The PDK used here is IHP SG13G2 with a modified .lib file: the timing, capacitance and power values were changed, while the .lef, .gds and wire RC files are unchanged. All results below are for the modified .lib, and differ from what the original PDK gives.

## config.mk

```make
export PLATFORM = ihp-sg13g2
export DESIGN_NAME = coin_payout
export DESIGN_NICKNAME = d
export VERILOG_FILES = /design/src/rtl/coin_pkg.sv /design/src/rtl/coin_payout_bcd_sub.sv /design/src/rtl/coin_payout.sv
export SDC_FILE = /design/constraint.sdc
export NUM_CORES = 1
export LEC_CHECK = 0
export CAP_MARGIN = 20
export CORE_AREA = 35 35 213 216
export CTS_CLUSTER_DIAMETER = 80
export DETAILED_ROUTE_END_ITERATION = 16
export DIE_AREA = 0 0 248 251
export DONT_BUFFER_PORTS = 1
export LIB_FILES = /design/modified/sg13g2_stdcell_typ_1p20V_25C.lib
export PLACE_DENSITY = 0.65
export SYNTH_ARGS = -nofsm -noshare
export SYNTH_HDL_FRONTEND = slang
export SYNTH_HIERARCHICAL = 1
export SYNTH_SLANG_ARGS = --single-unit
```

## constraint.sdc

```tcl
create_clock -name CLK_50 -period 2.1 [get_ports CLK_50]
set_input_delay 0.42 -clock CLK_50 [delete_from_list [all_inputs] [get_ports CLK_50]]
set_output_delay 0.42 -clock CLK_50 [all_outputs]
set_load 0.005 [all_outputs]
```

## src/rtl/coin_pkg.sv

```systemverilog
// Shared definitions for the coin payout block: coin indices, BCD coin values,
// FSM state encoding and the BCD digit check.
package coin_pkg;

    localparam int NUM_COINS = 5;

    localparam logic [2:0] COIN_005 = 3'd0;
    localparam logic [2:0] COIN_010 = 3'd1;
    localparam logic [2:0] COIN_020 = 3'd2;
    localparam logic [2:0] COIN_050 = 3'd3;
    localparam logic [2:0] COIN_100 = 3'd4;

    localparam logic [11:0] VAL_005 = 12'h005;
    localparam logic [11:0] VAL_010 = 12'h010;
    localparam logic [11:0] VAL_020 = 12'h020;
    localparam logic [11:0] VAL_050 = 12'h050;
    localparam logic [11:0] VAL_100 = 12'h100;

    localparam logic [2:0] ST_IDLE   = 3'd0;
    localparam logic [2:0] ST_CHECK  = 3'd1;
    localparam logic [2:0] ST_SELECT = 3'd2;
    localparam logic [2:0] ST_PULSE  = 3'd3;
    localparam logic [2:0] ST_GAP    = 3'd4;
    localparam logic [2:0] ST_FIN    = 3'd5;

    function automatic logic [11:0] coin_value(input logic [2:0] k);
        logic [11:0] v;
        case (k)
            COIN_005: v = VAL_005;
            COIN_010: v = VAL_010;
            COIN_020: v = VAL_020;
            COIN_050: v = VAL_050;
            COIN_100: v = VAL_100;
            default:  v = 12'h000;
        endcase
        return v;
    endfunction

    function automatic logic bcd_digit_ok(input logic [3:0] d);
        return d <= 4'd9;
    endfunction

endpackage

```

## src/rtl/coin_payout_bcd_sub.sv

```systemverilog
// Combinational packed-BCD subtractor, a - b, ripple borrow across all digits.
module bcd_sub #(
    parameter int DIGITS = 8
) (
    input  logic [4*DIGITS-1:0] i_a,
    input  logic [4*DIGITS-1:0] i_b,
    output logic [4*DIGITS-1:0] o_diff
);

    logic       w_borrow;
    logic [4:0] w_dig;

    always_comb begin
        w_borrow = 1'b0;
        w_dig    = 5'd0;
        o_diff   = '0;
        for (int i = 0; i < DIGITS; i++) begin
            w_dig    = {1'b0, i_a[4*i +: 4]} - {1'b0, i_b[4*i +: 4]} - {4'b0, w_borrow};
            w_borrow = w_dig[4];
            // a negative digit wraps mod 32; adding ten restores the BCD digit
            if (w_borrow) begin
                w_dig = w_dig + 5'd10;
            end
            o_diff[4*i +: 4] = w_dig[3:0];
        end
    end

endmodule

```

## src/rtl/coin_payout.sv

```systemverilog
// Greedy change dispenser: pays a packed-BCD balance through five hopper
// solenoids and reports the unpaid remainder.
module coin_payout #(
    parameter int DIGITS       = 8,
    parameter int PULSE_CYCLES = 2_500_000,
    parameter int GAP_CYCLES   = 5_000_000
) (
    input  logic                CLK_50,
    input  logic                rst,
    input  logic                start,
    input  logic [4*DIGITS-1:0] amount,
    input  logic [4:0]          empty,
    output logic [4:0]          eject,
    output logic                busy,
    output logic                done,
    output logic                err,
    output logic [4*DIGITS-1:0] remaining
);
    import coin_pkg::*;

    localparam int W       = 4 * DIGITS;
    localparam int CNT_MAX = (PULSE_CYCLES > GAP_CYCLES) ? PULSE_CYCLES : GAP_CYCLES;
    localparam int CNT_W   = $clog2(CNT_MAX + 1);
    localparam logic [CNT_W-1:0] PULSE_LAST = CNT_W'(PULSE_CYCLES - 1);
    localparam logic [CNT_W-1:0] GAP_LAST   = CNT_W'(GAP_CYCLES - 1);

    logic [2:0]       r_state;
    logic [CNT_W-1:0] r_cnt;
    logic [2:0]       r_coin;
    logic [4:0]       r_eject;
    logic             r_busy;
    logic             r_done;
    logic             r_err;
    logic [W-1:0]     r_remaining;

    logic             w_amt_valid;
    logic             w_pick_ok;
    logic [2:0]       w_pick;
    logic [W-1:0]     w_coin_val;
    logic [W-1:0]     w_sub_res;

    always_comb begin
        w_amt_valid = (r_remaining[3:0] == 4'h0) || (r_remaining[3:0] == 4'h5);
        for (int i = 0; i < DIGITS; i++) begin
            if (!bcd_digit_ok(r_remaining[4*i +: 4])) begin
                w_amt_valid = 1'b0;
            end
        end
    end

    // Ascending scan so the last qualifying coin, the largest, wins.
    always_comb begin
        w_pick_ok = 1'b0;
        w_pick    = COIN_005;
        for (int k = 0; k < NUM_COINS; k++) begin
            if (!empty[k] && (W'(coin_value(3'(k))) <= r_remaining)) begin
                w_pick_ok = 1'b1;
                w_pick    = 3'(k);
            end
        end
    end

    assign w_coin_val = W'(coin_value(r_coin));

    bcd_sub #(
        .DIGITS(DIGITS)
    ) u_sub (
        .i_a   (r_remaining),
        .i_b   (w_coin_val),
        .o_diff(w_sub_res)
    );

    always_ff @(posedge CLK_50 or posedge rst) begin
        if (rst) begin
            r_state     <= ST_IDLE;
            r_cnt       <= '0;
            r_coin      <= COIN_005;
            r_eject     <= 5'b0;
            r_busy      <= 1'b0;
            r_done      <= 1'b0;
            r_err       <= 1'b0;
            r_remaining <= '0;
        end else begin
            r_done <= 1'b0;
            case (r_state)
                ST_IDLE: begin
                    if (start) begin
                        r_remaining <= amount;
                        r_err       <= 1'b0;
                        r_busy      <= 1'b1;
                        r_state     <= ST_CHECK;
                    end
                end
                ST_CHECK: begin
                    if (w_amt_valid) begin
                        r_state <= ST_SELECT;
                    end else begin
                        r_err       <= 1'b1;
                        r_remaining <= '0;
                        r_done      <= 1'b1;
                        r_state     <= ST_FIN;
                    end
                end
                ST_SELECT: begin
                    r_cnt <= '0;
                    if (r_remaining == '0) begin
                        r_done  <= 1'b1;
                        r_state <= ST_FIN;
                    end else if (w_pick_ok) begin
                        r_coin  <= w_pick;
                        r_eject <= 5'(1) << w_pick;
                        r_state <= ST_PULSE;
                    end else begin
                        r_err   <= 1'b1;
                        r_done  <= 1'b1;
                        r_state <= ST_FIN;
                    end
                end
                ST_PULSE: begin
                    // The balance is debited on the same edge the solenoid drops.
                    if (r_cnt == PULSE_LAST) begin
                        r_eject     <= 5'b0;
                        r_remaining <= w_sub_res;
                        r_cnt       <= '0;
                        r_state     <= ST_GAP;
                    end else begin
                        r_cnt <= r_cnt + 1'b1;
                    end
                end
                ST_GAP: begin
                    if (r_cnt == GAP_LAST) begin
                        r_cnt   <= '0;
                        r_state <= ST_SELECT;
                    end else begin
                        r_cnt <= r_cnt + 1'b1;
                    end
                end
                ST_FIN: begin
                    r_busy  <= 1'b0;
                    r_state <= ST_IDLE;
                end
                default: begin
                    r_eject <= 5'b0;
                    r_busy  <= 1'b0;
                    r_state <= ST_IDLE;
                end
            endcase
        end
    end

    assign eject     = r_eject;
    assign busy      = r_busy;
    assign done      = r_done;
    assign err       = r_err;
    assign remaining = r_remaining;

endmodule
```

## ihp-sg13g2_excerpts/config.mk

```make
# Excerpt of ihp-sg13g2/config.mk
# A value set with ?= is a default, which the design's own settings replace.
export DONT_USE_CELLS += \
sg13g2_lgcp_1 \
sg13g2_sighold \
sg13g2_slgcp_1 \
sg13g2_dfrbp_2
export CORE_MARGIN ?= 17.5
export PLACE_DENSITY ?= 0.65
export MIN_ROUTING_LAYER    ?= Metal2
export MAX_ROUTING_LAYER    ?= Metal5
```

## ihp-sg13g2_excerpts/tech.lef

```lef
# Excerpt of ihp-sg13g2/lef/sg13g2_tech.lef
LAYER Metal2
  TYPE ROUTING ;
  DIRECTION VERTICAL ;
  PITCH 0.48 ;
  WIDTH 0.20 ;
END Metal2
LAYER Metal3
  TYPE ROUTING ;
  DIRECTION HORIZONTAL ;
  PITCH 0.42 ;
  WIDTH 0.20 ;
END Metal3
LAYER Metal4
  TYPE ROUTING ;
  DIRECTION VERTICAL ;
  PITCH 0.48 ;
  WIDTH 0.20 ;
END Metal4
LAYER Metal5
  TYPE ROUTING ;
  DIRECTION HORIZONTAL ;
  PITCH 0.42 ;
  WIDTH 0.20 ;
END Metal5
# Excerpt of ihp-sg13g2/lef/sg13g2_stdcell.lef
SITE CoreSite
  CLASS CORE ;
  SIZE 0.48 BY 3.78 ;
END CoreSite
```

## ihp-sg13g2_excerpts/setRC.tcl

```tcl
# Excerpt of ihp-sg13g2/setRC.tcl
# Resistance in kohm and capacitance in pF, per um of wire. Final timing uses extracted values instead.
set_layer_rc -layer Metal2 -resistance 2.53519E-03 -capacitance 1.69121E-04
set_layer_rc -layer Metal3 -resistance 1.54329E-03 -capacitance 1.82832E-04
set_layer_rc -layer Metal4 -resistance 6.31424E-04 -capacitance 1.66454E-04
set_layer_rc -layer Metal5 -resistance 6.84051E-04 -capacitance 8.57431E-05
set_wire_rc -signal -resistance 2.07259E-03 -capacitance 1.73072E-04
set_wire_rc -clock -resistance 2.48603E-03 -capacitance 1.44812E-04
```

## ihp-sg13g2_excerpts/modified/cells.lib

```liberty
/* modified .lib (not the original values) */
/* Excerpt of the modified library that the flow read. Cells: for some kinds of gate, the type with
   the most instances after synthesis of the first run. It also covers part of the worst setup path
   after layout of the first run. Delay tables are given for some arcs of that path, cut to the rows
   and columns near its slews and loads. The other tables are samples, cut to their first index
   points. Everything else is left out. */
/* /design/modified/sg13g2_stdcell_typ_1p20V_25C.lib (modified) */
library (sg13g2_stdcell_typ_1p20V_25C) {
  delay_model : table_lookup;
  capacitive_load_unit (1,pf);
  leakage_power_unit : "1pW";
  time_unit : "1ns";
  voltage_unit : "1V";
  input_threshold_pct_fall : 50;
  input_threshold_pct_rise : 50;
  nom_voltage : 1.2;
  output_threshold_pct_fall : 50;
  output_threshold_pct_rise : 50;
  slew_lower_threshold_pct_fall : 20;
  slew_lower_threshold_pct_rise : 20;
  slew_upper_threshold_pct_fall : 80;
  slew_upper_threshold_pct_rise : 80;
  power_lut_template (POWER_7x7ds1) {
    variable_1 : input_transition_time;
    variable_2 : total_output_net_capacitance;
  }
  lu_table_template (TIMING_DELAY_7x7ds1) {
    variable_1 : input_net_transition;
    variable_2 : total_output_net_capacitance;
  }
  power_lut_template (passive_POWER_7x1ds1) {
    variable_1 : input_transition_time;
  }
  cell (sg13g2_a21oi_1) {
    area : 9.072;
    cell_leakage_power : 157.978;
    pin (Y) {
      direction : "output";
      function : "!((A1*A2)+B1)";
    }
    pin (A1) {
      direction : "input";
      capacitance : 0.00286322;
    }
    pin (A2) {
      direction : "input";
      capacitance : 0.00289702;
    }
    pin (B1) {
      direction : "input";
      capacitance : 0.00273438;
    }
  }
  cell (sg13g2_a21oi_2) {
    area : 14.5152;
    pin (Y) {
      direction : "output";
      function : "!((A1*A2)+B1)";
      timing () {
        related_pin : "A1";
        timing_sense : negative_unate;
        timing_type : combinational;
        cell_rise (TIMING_DELAY_7x7ds1) {
          index_1 ("0.0186, 0.0966");
          index_2 ("0.001, 0.0468, 0.078");
          values ( \
            "0.0392741, 0.164238, 0.247482", \
            "0.0619141, 0.194022, 0.277688" \
          );
        }
      }
    }
    pin (A1) {
      direction : "input";
      capacitance : 0.00552239;
    }
    pin (A2) {
      direction : "input";
      capacitance : 0.00577627;
    }
    pin (B1) {
      direction : "input";
      capacitance : 0.0053581;
    }
  }
  cell (sg13g2_and2_1) {
    area : 9.072;
    cell_leakage_power : 271.092;
    pin (X) {
      direction : "output";
      function : "(A*B)";
      timing () {
        related_pin : "A";
        timing_sense : positive_unate;
        timing_type : combinational;
        cell_rise (TIMING_DELAY_7x7ds1) {
          index_1 ("0.0186, 0.0966, 0.174");
          index_2 ("0.001, 0.0234, 0.039");
          values ( \
            "0.053038, 0.108066, 0.143028", \
            "0.0787898, 0.134596, 0.169498", \
            "0.0956888, 0.152156, 0.187238" \
          );
        }
      }
    }
    pin (A) {
      direction : "input";
      capacitance : 0.00193235;
    }
    pin (B) {
      direction : "input";
      capacitance : 0.00192745;
    }
  }
  cell (sg13g2_buf_1) {
    area : 7.2576;
    cell_leakage_power : 157.753;
    pin (X) {
      direction : "output";
      function : "A";
    }
    pin (A) {
      direction : "input";
      capacitance : 0.00165227;
    }
  }
  cell (sg13g2_buf_2) {
    area : 9.072;
    pin (X) {
      direction : "output";
      function : "A";
      timing () {
        related_pin : "A";
        timing_sense : positive_unate;
        timing_type : combinational;
        cell_rise (TIMING_DELAY_7x7ds1) {
          index_1 ("0.0186, 0.0966, 0.174");
          index_2 ("0.001, 0.0468");
          values ( \
            "0.0476581, 0.107272", \
            "0.0794821, 0.140015", \
            "0.100073, 0.161865" \
          );
        }
      }
    }
    pin (A) {
      direction : "input";
      capacitance : 0.00191206;
    }
  }
  cell (sg13g2_dfrbpq_1) {
    area : 48.9888;
    cell_leakage_power : 934.244;
    pin (Q) {
      direction : "output";
      function : "IQ";
      timing () {
        related_pin : "CLK";
        timing_sense : non_unate;
        timing_type : rising_edge;
        cell_rise (TIMING_DELAY_7x7ds1) {
          index_1 ("0.0186, 0.0966");
          index_2 ("0.001, 0.0234");
          values ( \
            "0.12505, 0.177245", \
            "0.155106, 0.207762" \
          );
        }
      }
    }
    pin (CLK) {
      direction : "input";
      capacitance : 0.00279738;
      internal_power () {
        rise_power (passive_POWER_7x1ds1) {
          index_1 ("0.0186, 0.0966");
          values ( \
            "0.00751182, 0.00724914" \
          );
        }
      }
    }
    pin (D) {
      direction : "input";
      capacitance : 0.00143382;
    }
    pin (RESET_B) {
      direction : "input";
      capacitance : 0.00513753;
    }
    ff (IQ,IQN) {
      clear : "RESET_B'";
      clocked_on : "CLK";
      next_state : "D";
    }
  }
  cell (sg13g2_inv_1) {
    area : 5.4432;
    cell_leakage_power : 112.146;
    pin (Y) {
      direction : "output";
      function : "!(A)";
      timing () {
        related_pin : "A";
        timing_sense : negative_unate;
        timing_type : combinational;
        cell_rise (TIMING_DELAY_7x7ds1) {
          index_1 ("0.0186, 0.0966");
          index_2 ("0.001, 0.0234");
          values ( \
            "0.0156292, 0.0645216", \
            "0.0302734, 0.096808" \
          );
        }
      }
    }
    pin (A) {
      direction : "input";
      capacitance : 0.00249468;
    }
  }
  cell (sg13g2_mux2_1) {
    area : 18.144;
    cell_leakage_power : 231.559;
    pin (X) {
      direction : "output";
      function : "(!S*A0)+(S*A1)";
      timing () {
        related_pin : "A0";
        timing_sense : positive_unate;
        timing_type : combinational;
        cell_fall (TIMING_DELAY_7x7ds1) {
          index_1 ("0.0186, 0.0966, 0.174");
          index_2 ("0.001, 0.0234");
          values ( \
            "0.0680298, 0.120131", \
            "0.0901481, 0.143013", \
            "0.106905, 0.161357" \
          );
        }
      }
      internal_power () {
        related_pin : "S";
        rise_power (POWER_7x7ds1) {
          index_1 ("0.0186, 0.0966, 0.174");
          index_2 ("0.001, 0.0234");
          values ( \
            "0.00490146, 0.00510698", \
            "0.00485213, 0.00504723", \
            "0.00483528, 0.00499215" \
          );
        }
      }
    }
    pin (A0) {
      direction : "input";
      capacitance : 0.00283616;
    }
    pin (A1) {
      direction : "input";
      capacitance : 0.0029423;
    }
    pin (S) {
      direction : "input";
      capacitance : 0.00515132;
    }
  }
  cell (sg13g2_nand2_1) {
    area : 7.2576;
    cell_leakage_power : 75.5584;
    pin (Y) {
      direction : "output";
      function : "!(A*B)";
    }
    pin (A) {
      direction : "input";
      capacitance : 0.00268391;
    }
    pin (B) {
      direction : "input";
      capacitance : 0.00276965;
    }
  }
  cell (sg13g2_nand4_1) {
    area : 10.8864;
    pin (Y) {
      direction : "output";
      function : "!(A*B*C*D)";
      timing () {
        related_pin : "D";
        timing_sense : negative_unate;
        timing_type : combinational;
        cell_rise (TIMING_DELAY_7x7ds1) {
          index_1 ("0.0966, 0.174, 0.3294");
          index_2 ("0.001, 0.0234, 0.039");
          values ( \
            "0.0540628, 0.115166, 0.150849", \
            "0.0700449, 0.144325, 0.183123", \
            "0.0917352, 0.190791, 0.238225" \
          );
        }
      }
    }
    pin (A) {
      direction : "input";
      capacitance : 0.00267006;
    }
    pin (B) {
      direction : "input";
      capacitance : 0.00279962;
    }
    pin (C) {
      direction : "input";
      capacitance : 0.00281704;
    }
    pin (D) {
      direction : "input";
      capacitance : 0.00278939;
    }
  }
  cell (sg13g2_nor2_1) {
    area : 7.2576;
    cell_leakage_power : 111.947;
    pin (Y) {
      direction : "output";
      function : "!(A+B)";
    }
    pin (A) {
      direction : "input";
      capacitance : 0.00322312;
    }
    pin (B) {
      direction : "input";
      capacitance : 0.0030942;
    }
  }
  cell (sg13g2_nor3_2) {
    area : 16.3296;
    pin (Y) {
      direction : "output";
      function : "!(A+B+C)";
      timing () {
        related_pin : "B";
        timing_sense : negative_unate;
        timing_type : combinational;
        cell_fall (TIMING_DELAY_7x7ds1) {
          index_1 ("0.0186, 0.0966");
          index_2 ("0.001, 0.0468");
          values ( \
            "0.0197571, 0.0600687", \
            "0.0402895, 0.0956908" \
          );
        }
      }
    }
    pin (A) {
      direction : "input";
      capacitance : 0.00610527;
    }
    pin (B) {
      direction : "input";
      capacitance : 0.00609691;
    }
    pin (C) {
      direction : "input";
      capacitance : 0.00590616;
    }
  }
  cell (sg13g2_o21ai_1) {
    area : 9.072;
    cell_leakage_power : 176.03;
    pin (Y) {
      direction : "output";
      function : "!((A1+A2)*B1)";
      timing () {
        related_pin : "A1";
        timing_sense : negative_unate;
        timing_type : combinational;
        cell_rise (TIMING_DELAY_7x7ds1) {
          index_1 ("0.0186, 0.0966, 0.174");
          index_2 ("0.001, 0.0234");
          values ( \
            "0.0487943, 0.163248", \
            "0.0696043, 0.186903", \
            "0.0831353, 0.207148" \
          );
        }
      }
      internal_power () {
        related_pin : "B1";
        rise_power (POWER_7x7ds1) {
          index_1 ("0.0186, 0.0966, 0.174");
          index_2 ("0.001, 0.0234");
          values ( \
            "0.00122556, 0.00159721", \
            "0.00111457, 0.0014264", \
            "0.00122187, 0.00132172" \
          );
        }
      }
    }
    pin (A1) {
      direction : "input";
      capacitance : 0.00269724;
    }
    pin (A2) {
      direction : "input";
      capacitance : 0.00267248;
    }
    pin (B1) {
      direction : "input";
      capacitance : 0.0025677;
    }
  }
  cell (sg13g2_or2_1) {
    area : 9.072;
    cell_leakage_power : 153.959;
    pin (X) {
      direction : "output";
      function : "(A+B)";
    }
    pin (A) {
      direction : "input";
      capacitance : 0.00175281;
    }
    pin (B) {
      direction : "input";
      capacitance : 0.00163096;
    }
  }
  cell (sg13g2_or3_2) {
    area : 14.5152;
    pin (X) {
      direction : "output";
      function : "(A+B+C)";
      timing () {
        related_pin : "A";
        timing_sense : positive_unate;
        timing_type : combinational;
        cell_fall (TIMING_DELAY_7x7ds1) {
          index_1 ("0.0186, 0.0966, 0.174");
          index_2 ("0.001, 0.0468");
          values ( \
            "0.188832, 0.291342", \
            "0.219653, 0.322831", \
            "0.24262, 0.346175" \
          );
        }
      }
    }
    pin (A) {
      direction : "input";
      capacitance : 0.00183584;
    }
    pin (B) {
      direction : "input";
      capacitance : 0.00179029;
    }
    pin (C) {
      direction : "input";
      capacitance : 0.00170166;
    }
  }
  cell (sg13g2_tielo) {
    area : 7.2576;
    cell_leakage_power : 81.5657;
    pin (L_LO) {
      direction : "output";
      function : "0";
    }
  }
  cell (sg13g2_xnor2_1) {
    area : 14.5152;
    cell_leakage_power : 329.156;
    pin (Y) {
      direction : "output";
      function : "!(A^B)";
      timing () {
        related_pin : "A";
        timing_sense : non_unate;
        timing_type : combinational;
        cell_rise (TIMING_DELAY_7x7ds1) {
          index_1 ("0.0186, 0.0966");
          index_2 ("0.001, 0.0234, 0.039");
          values ( \
            "0.0440608, 0.150996, 0.223841", \
            "0.0663696, 0.177052, 0.250192" \
          );
        }
      }
    }
    pin (A) {
      direction : "input";
      capacitance : 0.00483474;
    }
    pin (B) {
      direction : "input";
      capacitance : 0.00437595;
    }
  }
}
```

# results with the modified .lib
# The excerpt's cells in the synthesized netlist of the first run
synth_cells_by_type:
  columns: ["cell_type", "count", "area_um2"]
  rows:
  - ["nor2_1", 92, 667.7]
  - ["o21ai_1", 81, 734.8]
  - ["nand2_1", 81, 587.9]
  - ["dfrbpq_1", 69, 3380.2]
  - ["a21oi_1", 63, 571.5]
  - ["inv_1", 56, 304.8]
  - ["buf_1", 55, 399.2]
  - ["mux2_1", 47, 852.8]
  - ["xnor2_1", 40, 580.6]
  - ["and2_1", 23, 208.7]
  - ["nand4_1", 20, 217.7]
  - ["buf_2", 16, 145.2]
  - ["or2_1", 13, 117.9]
  - ["or3_2", 2, 29.0]
  - ["nor3_2", 1, 16.3]
  - ["a21oi_2", 1, 14.5]
  - ["tielo", 1, 7.3]
  - ["other types (25)", 316, 3657.3]
  - ["all cells", 977, 12493.5]

# Slew, load and delay along the final worst setup path of the first run
# Extracted parasitics: loads include the wires, and delays are computed at the effective capacitance, not at the whole load.
layout_path_start:
  path_type: "reg2reg"
  launch_clock_arrival_ns: 0.2164
layout_path_arcs:
  columns: ["cell_type", "arc", "edges", "wire_delay_in_ns", "input_transition_ns", "fanout", "output_load_pF", "cell_delay_ns", "out_arrival_ns"]
  rows:
  - ["dfrbpq_1", "CLK->Q", "rise->rise", 0.0000, 0.0221, 5, 0.0234, 0.1785, 0.3949]
  - ["nor3_2", "B->Y", "rise->fall", 0.0002, 0.0808, 3, 0.0112, 0.0478, 0.4428]
  - ["nor2b_2", "B_N->Y", "fall->fall", 0.0001, 0.0321, 4, 0.0163, 0.0732, 0.5161]
  - ["a221oi_1", "B2->Y", "fall->rise", 0.0001, 0.0315, 1, 0.0034, 0.1232, 0.6394]
  - ["a22oi_1", "A2->Y", "rise->fall", 0.0000, 0.1040, 2, 0.0076, 0.1023, 0.7417]
  - ["or3_2", "A->X", "fall->fall", 0.0001, 0.0688, 3, 0.0167, 0.2438, 0.9855]
  - ["a21oi_2", "A1->Y", "fall->rise", 0.0004, 0.0682, 3, 0.0154, 0.0941, 1.0800]
  - ["buf_1", "A->X", "rise->rise", 0.0003, 0.0803, 7, 0.0288, 0.1337, 1.2140]
  - ["nand2_2", "B->Y", "rise->fall", 0.0001, 0.1050, 5, 0.0184, 0.0818, 1.2958]
  - ["a221oi_1", "B2->Y", "fall->rise", 0.0002, 0.0631, 1, 0.0029, 0.1293, 1.4253]
  - ["buf_2", "A->X", "rise->rise", 0.0000, 0.0981, 4, 0.0153, 0.0986, 1.5240]
  - ["or4_1", "B->X", "rise->rise", 0.0002, 0.0373, 1, 0.0038, 0.0964, 1.6206]
  - ["nand3_1", "B->Y", "rise->fall", 0.0000, 0.0331, 3, 0.0123, 0.1017, 1.7223]
  - ["nand4_1", "D->Y", "fall->rise", 0.0001, 0.0993, 1, 0.0036, 0.0617, 1.7841]
  - ["nand2_1", "B->Y", "rise->fall", 0.0000, 0.0428, 1, 0.0035, 0.0429, 1.8270]
  - ["mux2_1", "A0->X", "fall->fall", 0.0000, 0.0285, 1, 0.0045, 0.0789, 1.9059]
  - ["a21o_1", "A1->X", "fall->fall", 0.0000, 0.0270, 1, 0.0035, 0.0941, 2.0000]
  - ["mux2_1", "A1->X", "fall->fall", 0.0000, 0.0269, 1, 0.0023, 0.0732, 2.0733]
layout_capture:
  arrival_ns: 2.0733
  t_required_ns: 2.2212
  setup_slack_ns: 0.1479

# results with the modified .lib
==> impl_metrics.yaml, run 1 <==
status:
  outcome: "complete, but fails checks"
  violations: "fanout limit"
logic_synthesis:
  synth-seq-cells: 69
  synth_cells: 977
  synth_commonest_cells: "nor2_1 (92), nand2_1 (81), o21ai_1 (81)"
  yosysMostFrequentCell: "nor2_1"
  yosys_warnings: 4
  synth_cell_types: 42
  yosysTopAreaCell: "dfrbpq_1"
  synth.area.top_cells: "dfrbpq_1 (27%), mux2_1 (6.8%), o21ai_1 (5.9%)"
  seq_area_frac_synth: 0.271
  ys.flop_type: "dfrbpq_1"
  netlist_area_um2: 12500
  syn_area_per_cell_um2: 12.8
  synth_top_area_frac: 0.271
clocking:
  cts.sinks: 69
  h-tree-depth: 4
  clk_pin_slew_ns: 0.02
  cts_tree: "done"
  clk_latency_ns: 0.22
  cts_buffer_depth: 2
  numCtsBuffers: 17
  root_buffer: "buf_8"
critical_path:
  r2r_end: "remaining[15]"
  startpoint: "r_coin[0]"
  required_ns: 2.22
  endpoint_kind: "flop"
  rr_startpoint: "r_coin[0]"
  endpoint: "remaining[15]"
  reg2reg_setup_slack_ns: 0.15
  cp-start-kind: "flop"
  worst-r2r-cell-count: 17
  crit_type: "reg2reg"
  crit_path_max_fanout: 7
  critPathArrivalTime_ns: 2.07
power_and_ir_drop:
  p_comb_frac: 0.171
  p_leak_nw: 1670
  ir_worst_vdd_mv: 9.15
  switchingPower_w: 0.000839
  cell_internal_pwr_w: 0.00235
  p_total_w: 0.00319
  power_frac_seq: 0.388
  cellPowerDensity_nw_per_um2: 236
  p_clk_frac: 0.441
  swShare: 0.263
job:
  drv_cap: 0
grt:
  grt_pass1_vias: 6522
  grt_max_degree: 17
  antenna_found_initial: 0
  grt_pass1_wl_um: 43200
  gr-total-overflow: 0
  grt_usage: 0.0596
drt:
  wl_per_cell_um: 26.5
  via_per_inst: 6.19
  first_iter_violations: 298
  wirelength_um: 28000
  drc_errors: 0
  via_count: 6521
  dr.pass1.iters: 5
  ant_nets: 0
timing:
  tightestPinTransition_ns: 0.295
  skew_ns: 0.00583
  hold_ws_ns: 0.241
  setup_tns_ns: 0
  hold_viol_final: 0
  fmax_ghz: 0.512
  setup_viol: 0
  fin_ws_ns: 0.148
  period_minus_slack_ns: 1.95
  fanout_violations: 1
  post-route-period-util: 0.930
  rsz0062_at_grt: "false"
  slew_viol_final: 0
  relSlewSlack: 0.882
finish:
  diodes: 0
  areaGrowthSynthToFinish_pct: 8.18
  stdcell_count: 1054
  layout.nets: 1085
  drive_above_1_share: 0.0503
floorplan:
  die_area_um2: 62200
  die_width_um: 248
  num_tap_cells: 0
  core_um2: 31600
  ioPinCount: 80
  rows: 47
  start_util: 0.396
  die_h_um: 251
placement:
  gp_congestion: 0.506
  port_buffers: 0
  place_inst: 1023
  hpwl_um: 22700
  pre_cts_slack_ns: 0.0793
hold_path:
  hold_path.class: "reg2reg"
-- per-layer routing --
layer,GRT usage,vias up,routed length (µm)
Metal1,-,3449,-
Metal3,0.0995,106,12800
Metal5,0,-,0
Metal4,0,0,545
Metal2,0.143,2966,14600
-- stage by stage --
| step | utilization | area (µm²) |
|---|---|---|
| 6_report | 0.428 | 13500 |
| 3_5_place_dp | 0.398 | 12600 |
| 3_3_place_gp | 0.398 | 12600 |
| 4_1_cts | 0.427 | 13500 |
| 5_1_grt | 0.428 | 13500 |
| 2_1_floorplan | - | 12900 |
-- layout make-up --
cell class / count / area (µm²)
multi-input combinational: 764 / 7920
sequential: 69 / 3380
clock buffer: 28 / 909
timing repair buffer: 76 / 559
tie: 59 / 428
fill: 1996 / 18000
inverter: 58 / 323
-- critical path, stage by stage (launching register included) --
cell      delay, ns
dfrbpq_1       0.18
nor3_2         0.05
nor2b_2        0.07
a221oi_1       0.12
a22oi_1        0.10
or3_2          0.24
a21oi_2        0.09
buf_1          0.13
nand2_2        0.08
a221oi_1       0.13
buf_2          0.10
or4_1          0.10
nand3_1        0.10
nand4_1        0.06
nand2_1        0.04
mux2_1         0.08
a21o_1         0.09
mux2_1         0.07
-- flip-flops by register name, indices dropped and copies added, names as in the netlist --
register and cells:
r_cnt 23, r_coin 3, eject 5, busy 1, done 1, err 1
r_state 3, remaining 32
-- how the worst min path moves through the flow --
stage | from | endpoint | slack [ns] | depth (start not counted)
final | eject[3] | eject[3] | 0.24 | 2
after global routing | eject[3] | eject[3] | 0.26 | 2
after CTS | eject[2] | eject[2] | 0.25 | 2
after detailed placement | eject[2] | eject[2] | 0.24 | 2
after global placement | eject[2] | eject[2] | 0.24 | 2
after floorplan | busy | busy | 0.21 | 2
-- cell families (layout without fill, tap and decap cells) --
logic type	after synthesis	count (layout)	synth area share
other	1	59	0.000581
and+or+nand+nor	436	436	0.310
xor gates and xnor gates	60	60	0.0697
muxes	48	48	0.0699
AOI/OAI and AO/OA	220	220	0.183
buffers and inverters	143	162	0.0964
DFF	69	69	0.271
-- cells in the final DEF, fill, tap and decap left out, drive strengths merged --
cell type	count
nand3b	4
a21o	44
and4	5
nand2	84
nor4	19
nand3	27
tielo	59
buf	104
or4	6
a22oi	13
a21oi	64
nor3	27
nor2	94
or3	6
o21ai	81
dfrbpq	69
nand4	20
xnor2	40
xor2	20
mux2	48
nand2b	38
and3	2
inv	58
a221oi	18
and2	23
or2	13
nor2b	68
-- power groups by stage --
| stage | combinational, W | clock, W | sequential, W |
|---|---|---|---|
| 2_1_floorplan | 0.000437 | 0 | 0.00123 |
| 3_3_place_gp | 0.000514 | 0 | 0.00124 |
| 3_5_place_dp | 0.000522 | 0 | 0.00125 |
| 4_1_cts | 0.000525 | 0.00143 | 0.00124 |
| 5_1_grt | 0.000619 | 0.00149 | 0.00124 |
| 6_report | 0.000545 | 0.00141 | 0.00124 |
-- timing repair --
item | 4_1_cts | 5_1_grt
setup endpoints to repair | 0 | 11
hold buffers | 0 | 0
gates resized for setup | 0 | 4
setup buffers | 0 | 3
Power figures use the tool's default switching activity.
==> run 2: changes to the inputs <==
- PLACE_DENSITY: 0.65 -> 0.57
# results with the modified .lib
==> impl_metrics.yaml, run 2 (synthesis gave the netlist of run 1 again) <==
timing:
  skew_ns: 0.0130
  rsz0062_at_grt: "false"
  hold_ws_ns: 0.235
  fmax_ghz: 0.505
  setup_viol: 0
  post-route-period-util: 0.943
  period_minus_slack_ns: 1.98
  tightestPinTransition_ns: 0.414
  setup_tns_ns: 0
  relSlewSlack: 0.835
  slew_viol_final: 0
  fanout_violations: 1
  hold_viol_final: 0
drt:
  via_per_inst: 6.12
  wl_metal3_um: 13100
  top_layer_used: "Metal4"
  first_iter_violations: 276
  ant_nets: 0
  wl_per_cell_um: 26.4
  wl_metal4_um: 579
  dr.pass1.iters: 4
  via_count: 6474
  routedLengthmetal2_um: 14300
  drc_errors: 0
  wirelength_um: 27900
status:
  violations: "fanout limit"
  outcome: "complete, but fails checks"
power_and_ir_drop:
  ir_worst_vdd_mv: 3.46
  switchingPower_w: 0.000814
  p_comb_frac: 0.175
  power_frac_seq: 0.388
  p_leak_nw: 1660
  p_clk_frac: 0.437
  cellPowerDensity_nw_per_um2: 234
  swShare: 0.257
  cell_internal_pwr_w: 0.00235
clocking:
  ctsHoldBuffers: 0
  clk_latency_ns: 0.22
  cts.sinks: 69
  clk_pin_slew_ns: 0.02
  h-tree-depth: 4
  root_buffer: "buf_8"
  cts_buffer_depth: 2
  numCtsBuffers: 17
  cts_tree: "done"
floorplan:
  rows: 47
  start_util: 0.396
  core_um2: 31600
  ioPinCount: 80
  die_h_um: 251
  die_area_um2: 62200
  die_width_um: 248
  num_tap_cells: 0
finish:
  drive_above_1_share: 0.0548
  stdcell_area_um2: 13600
  stdcell_count: 1058
  largest_reg_flops: 32
  layout.nets: 1089
  final_common_cell: "nor2_1"
  areaGrowthSynthToFinish_pct: 8.47
  diodes: 0
  mostFrequentLayoutCells: "nor2_1 (91), o21ai_1 (81), nand2_1 (81)"
  fill_cells: 2044
job:
  drv_cap: 0
hold_path:
  hold_path.class: "reg2reg"
  min_path_cells: 2
grt:
  antenna_found_initial: 0
  gr-total-overflow: 0
  grt_pass1_vias: 6315
  grt_usage: 0.0590
  grt_pass1_wl_um: 42300
  grt_max_degree: 17
critical_path:
  critPathArrivalTime_ns: 2.10
  endpoint_kind: "flop"
  cp_slowest_stage_delay_ns: 0.23
  cp-start-kind: "flop"
  worst-r2r-cell-count: 17
  worstSetupPathDepth: 17
  crit_family: "simple AND/OR/NAND/NOR gates"
  path_cells: "nor3_1 -> nor2b_2 -> a221oi_1 -> a22oi_1 -> or3_2 -> a21oi_2 -> buf_4 -> buf_2 -> nand2_2 -> a221oi_1 -> or4_1 -> nand3_1 -> nand4_1 -> nand2_1 -> mux2_1 -> a21o_1 -> mux2_1"
  worst-path-buf-inv: 2
  crit_path_max_fanout: 7
  crit_type: "reg2reg"
  crit_path_top_delay_cell: "or3_2"
  required_ns: 2.22
placement:
  gp_congestion: 0.504
  place_inst: 1022
  hpwl_um: 22800
  port_buffers: 0
  post_dp_cell_area_um2: 12600
==> run 2: power by group through the flow <==
stage	clock [W]	combinational, W	sequential [W]
2_1_floorplan	0	0.000437	0.00123
3_3_place_gp	0	0.000521	0.00124
3_5_place_dp	0	0.000525	0.00124
4_1_cts	0.00142	0.000530	0.00123
5_1_grt	0.00148	0.000628	0.00124
6_report	0.00139	0.000553	0.00123
==> run 2: layer usage <==
metal | vias up | track usage
Metal5 | - | 0
Metal4 | 0 | 0
Metal3 | 105 | 0.0996
Metal2 | 2907 | 0.140
Metal1 | 3462 | -
==> run 2: repair_timing <==
item / in CTS / in global routing
setup endpoints to repair: 1 / 9
pin swaps: 1 / 5
resized for setup: 0 / 6
setup buffers: 2 / 6
==> run 2: final timing paths <==
| kind | start | to | slack [ns] |
|---|---|---|---|
| max | r_coin[0] | remaining[15] | 0.12 |
| min | eject[3] | eject[3] | 0.23 |
| max reg2reg | r_coin[0] | remaining[15] | 0.12 |
| min reg2reg | eject[3] | eject[3] | 0.23 |
| max in group asynchronous | rst | remaining[29] | 1.15 |
| min in group asynchronous | rst | r_cnt[11] | 0.40 |
==> run 2: layout make-up <==
type                       count  area (µm²)  area share
tie                           59         428      0.0316
multi-input combinational    764        7910       0.583
inverter                      58         323      0.0238
clock buffer                  28         909      0.0671
sequential                    69        3380       0.249
timing repair buffer          80         604      0.0446
==> run 2: through the flow <==
stage	util	power, W	setup slack (ns)
2_1_floorplan	-	0.00167	0.179
3_3_place_gp	0.398	0.00176	0.0557
3_5_place_dp	0.398	0.00177	0.0144
4_1_cts	0.427	0.00318	0.0415
5_1_grt	0.430	0.00335	0.000912
6_report	0.430	0.00317	0.121
==> run 2: tightest hold or removal path: stages, from the launching register on <==
cell	delay, ns
dfrbpq_1	0.14
inv_1	0.03
o21ai_1	0.04
==> run 3: changes to the inputs <==
- RECOVER_POWER: unset -> 100
# results with the modified .lib
==> impl_metrics.yaml, run 3 (synthesis gave the netlist of run 1 again) <==
timing:
  fmax_ghz: 0.505
  relSlewSlack: 0.834
  rsz0062_at_grt: "false"
  setup_viol: 0
  slew_viol_final: 0
  period_minus_slack_ns: 1.98
  hold_viol_final: 0
  skew_ns: 0.0137
  setup_tns_ns: 0
  post-route-period-util: 0.942
  tightestPinTransition_ns: 0.416
  fanout_violations: 1
drt:
  via_count: 6473
  wl_per_cell_um: 26.4
  via_per_inst: 6.12
  wirelength_um: 27900
  drc_errors: 0
  first_iter_violations: 285
  ant_nets: 0
  dr.pass1.iters: 4
grt:
  grt_max_degree: 17
  gr-usage-metal4: 0
  gr-total-overflow: 0
  busiest_layer: "Metal2"
  antenna_found_initial: 0
  grt_pass1_wl_um: 42300
  use_metal3: 0.0996
  grt_usage: 0.0590
  grt_util_metal2: 0.140
  grt_pass1_vias: 6315
finish:
  areaGrowthSynthToFinish_pct: 7.99
  final_core_util: 0.428
  diodes: 0
  mostFrequentLayoutCells: "nor2_1 (92), nand2_1 (82), o21ai_1 (81)"
  final_common_cell: "nor2_1"
  drive_above_1_share: 0.0425
  layout.nets: 1089
  largest_reg_flops: 32
floorplan:
  die_h_um: 251
  die_area_um2: 62200
  rows: 47
  num_tap_cells: 0
  ioPinCount: 80
  core_um2: 31600
  start_util: 0.396
  die_width_um: 248
critical_path:
  path_cells: "nor3_1 -> nor2b_2 -> a221oi_1 -> a22oi_1 -> or3_2 -> a21oi_2 -> buf_4 -> buf_2 -> nand2_2 -> a221oi_1 -> or4_1 -> nand3_1 -> nand4_1 -> nand2_1 -> mux2_1 -> a21o_1 -> mux2_1"
  worst-path-buf-inv: 2
  cp_slowest_stage_delay_ns: 0.22
  endpoint_kind: "flop"
  critPathArrivalTime_ns: 2.10
  crit_path_max_fanout: 7
  crit_type: "reg2reg"
  crit_path_top_delay_cell: "or3_2"
  cp-start-kind: "flop"
  crit_family: "simple AND/OR/NAND/NOR gates"
  required_ns: 2.22
clocking:
  cts.sinks: 69
  cts_tree: "done"
  root_buffer: "buf_8"
  clk_pin_slew_ns: 0.02
  clk_latency_ns: 0.22
  cts_buffer_depth: 2
  numCtsBuffers: 17
  h-tree-depth: 4
status:
  outcome: "complete, but fails checks"
  violations: "fanout limit"
placement:
  hpwl_um: 22800
  port_buffers: 0
  gp_congestion: 0.504
power_and_ir_drop:
  cellPowerDensity_nw_per_um2: 235
  p_total_w: 0.00317
  ir_worst_vdd_mv: 3.47
  p_leak_nw: 1660
job:
  drv_cap: 0
hold_path:
  hold_path.class: "reg2reg"
-- run 3: final cells by class --
cell class	count	area, µm²
multi-input combinational	764	7860
inverter	58	323
fill	2053	18100
timing repair buffer	80	591
clock buffer	28	909
tie	59	428
sequential	69	3380
-- run 3: final timing paths --
path,slack (ns),start,to,cells past startpoint
setup reg to reg,0.12,r_coin[0],remaining[15],17
max in group asynchronous,1.02,rst,remaining[29],4
hold / removal,0.23,eject[3],eject[3],2
min in group asynchronous,0.40,rst,r_cnt[11],1
setup / recovery,0.12,r_coin[0],remaining[15],17
hold reg to reg,0.23,eject[3],eject[3],2
-- run 3: worst reg2reg max path, stage delays in order (launching register included) --
cell,delay (ns)
dfrbpq_1,0.17
nor3_1,0.05
nor2b_2,0.07
a221oi_1,0.14
a22oi_1,0.10
or3_2,0.22
a21oi_2,0.09
buf_4,0.10
buf_2,0.08
nand2_2,0.06
a221oi_1,0.17
or4_1,0.16
nand3_1,0.11
nand4_1,0.06
nand2_1,0.04
mux2_1,0.08
a21o_1,0.10
mux2_1,0.08
-- run 3: what timing repair did --
item / in CTS / in global routing
hold buffers: 0 / 0
endpoints found under the setup margin: 1 / 9
pin swaps: 1 / 5
resized for setup: 0 / 6
setup buffers: 2 / 6
-- run 3: per-stage QoR --
stage / std cells / hold WS [ns] / instance area [µm²] / setup slack, ns
floorplan: 1035 / 0.213 / 12900 / 0.179
global placement: 1022 / 0.240 / 12600 / 0.0557
detailed placement: 1022 / 0.240 / 12600 / 0.0144
CTS: 1052 / 0.245 / 13500 / 0.0415
global route: 1058 / 0.252 / 13500 / 0.00160
finish: 1058 / 0.235 / 13500 / 0.121
-- run 3: routing by layer --
| layer | share of wire | routed length (µm) |
|---|---|---|
| Metal2 | 0.51 | 14200 |
| Metal3 | 0.47 | 13100 |
| Metal4 | 0.021 | 578 |
| Metal5 | 0.00050 | 14 |
-- run 3: power by group --
group	switching [W]	internal, W
clock network	0.000438	0.000948
logic	0.000347	0.000203
registers	0.0000289	0.00120
total	0.000814	0.00235
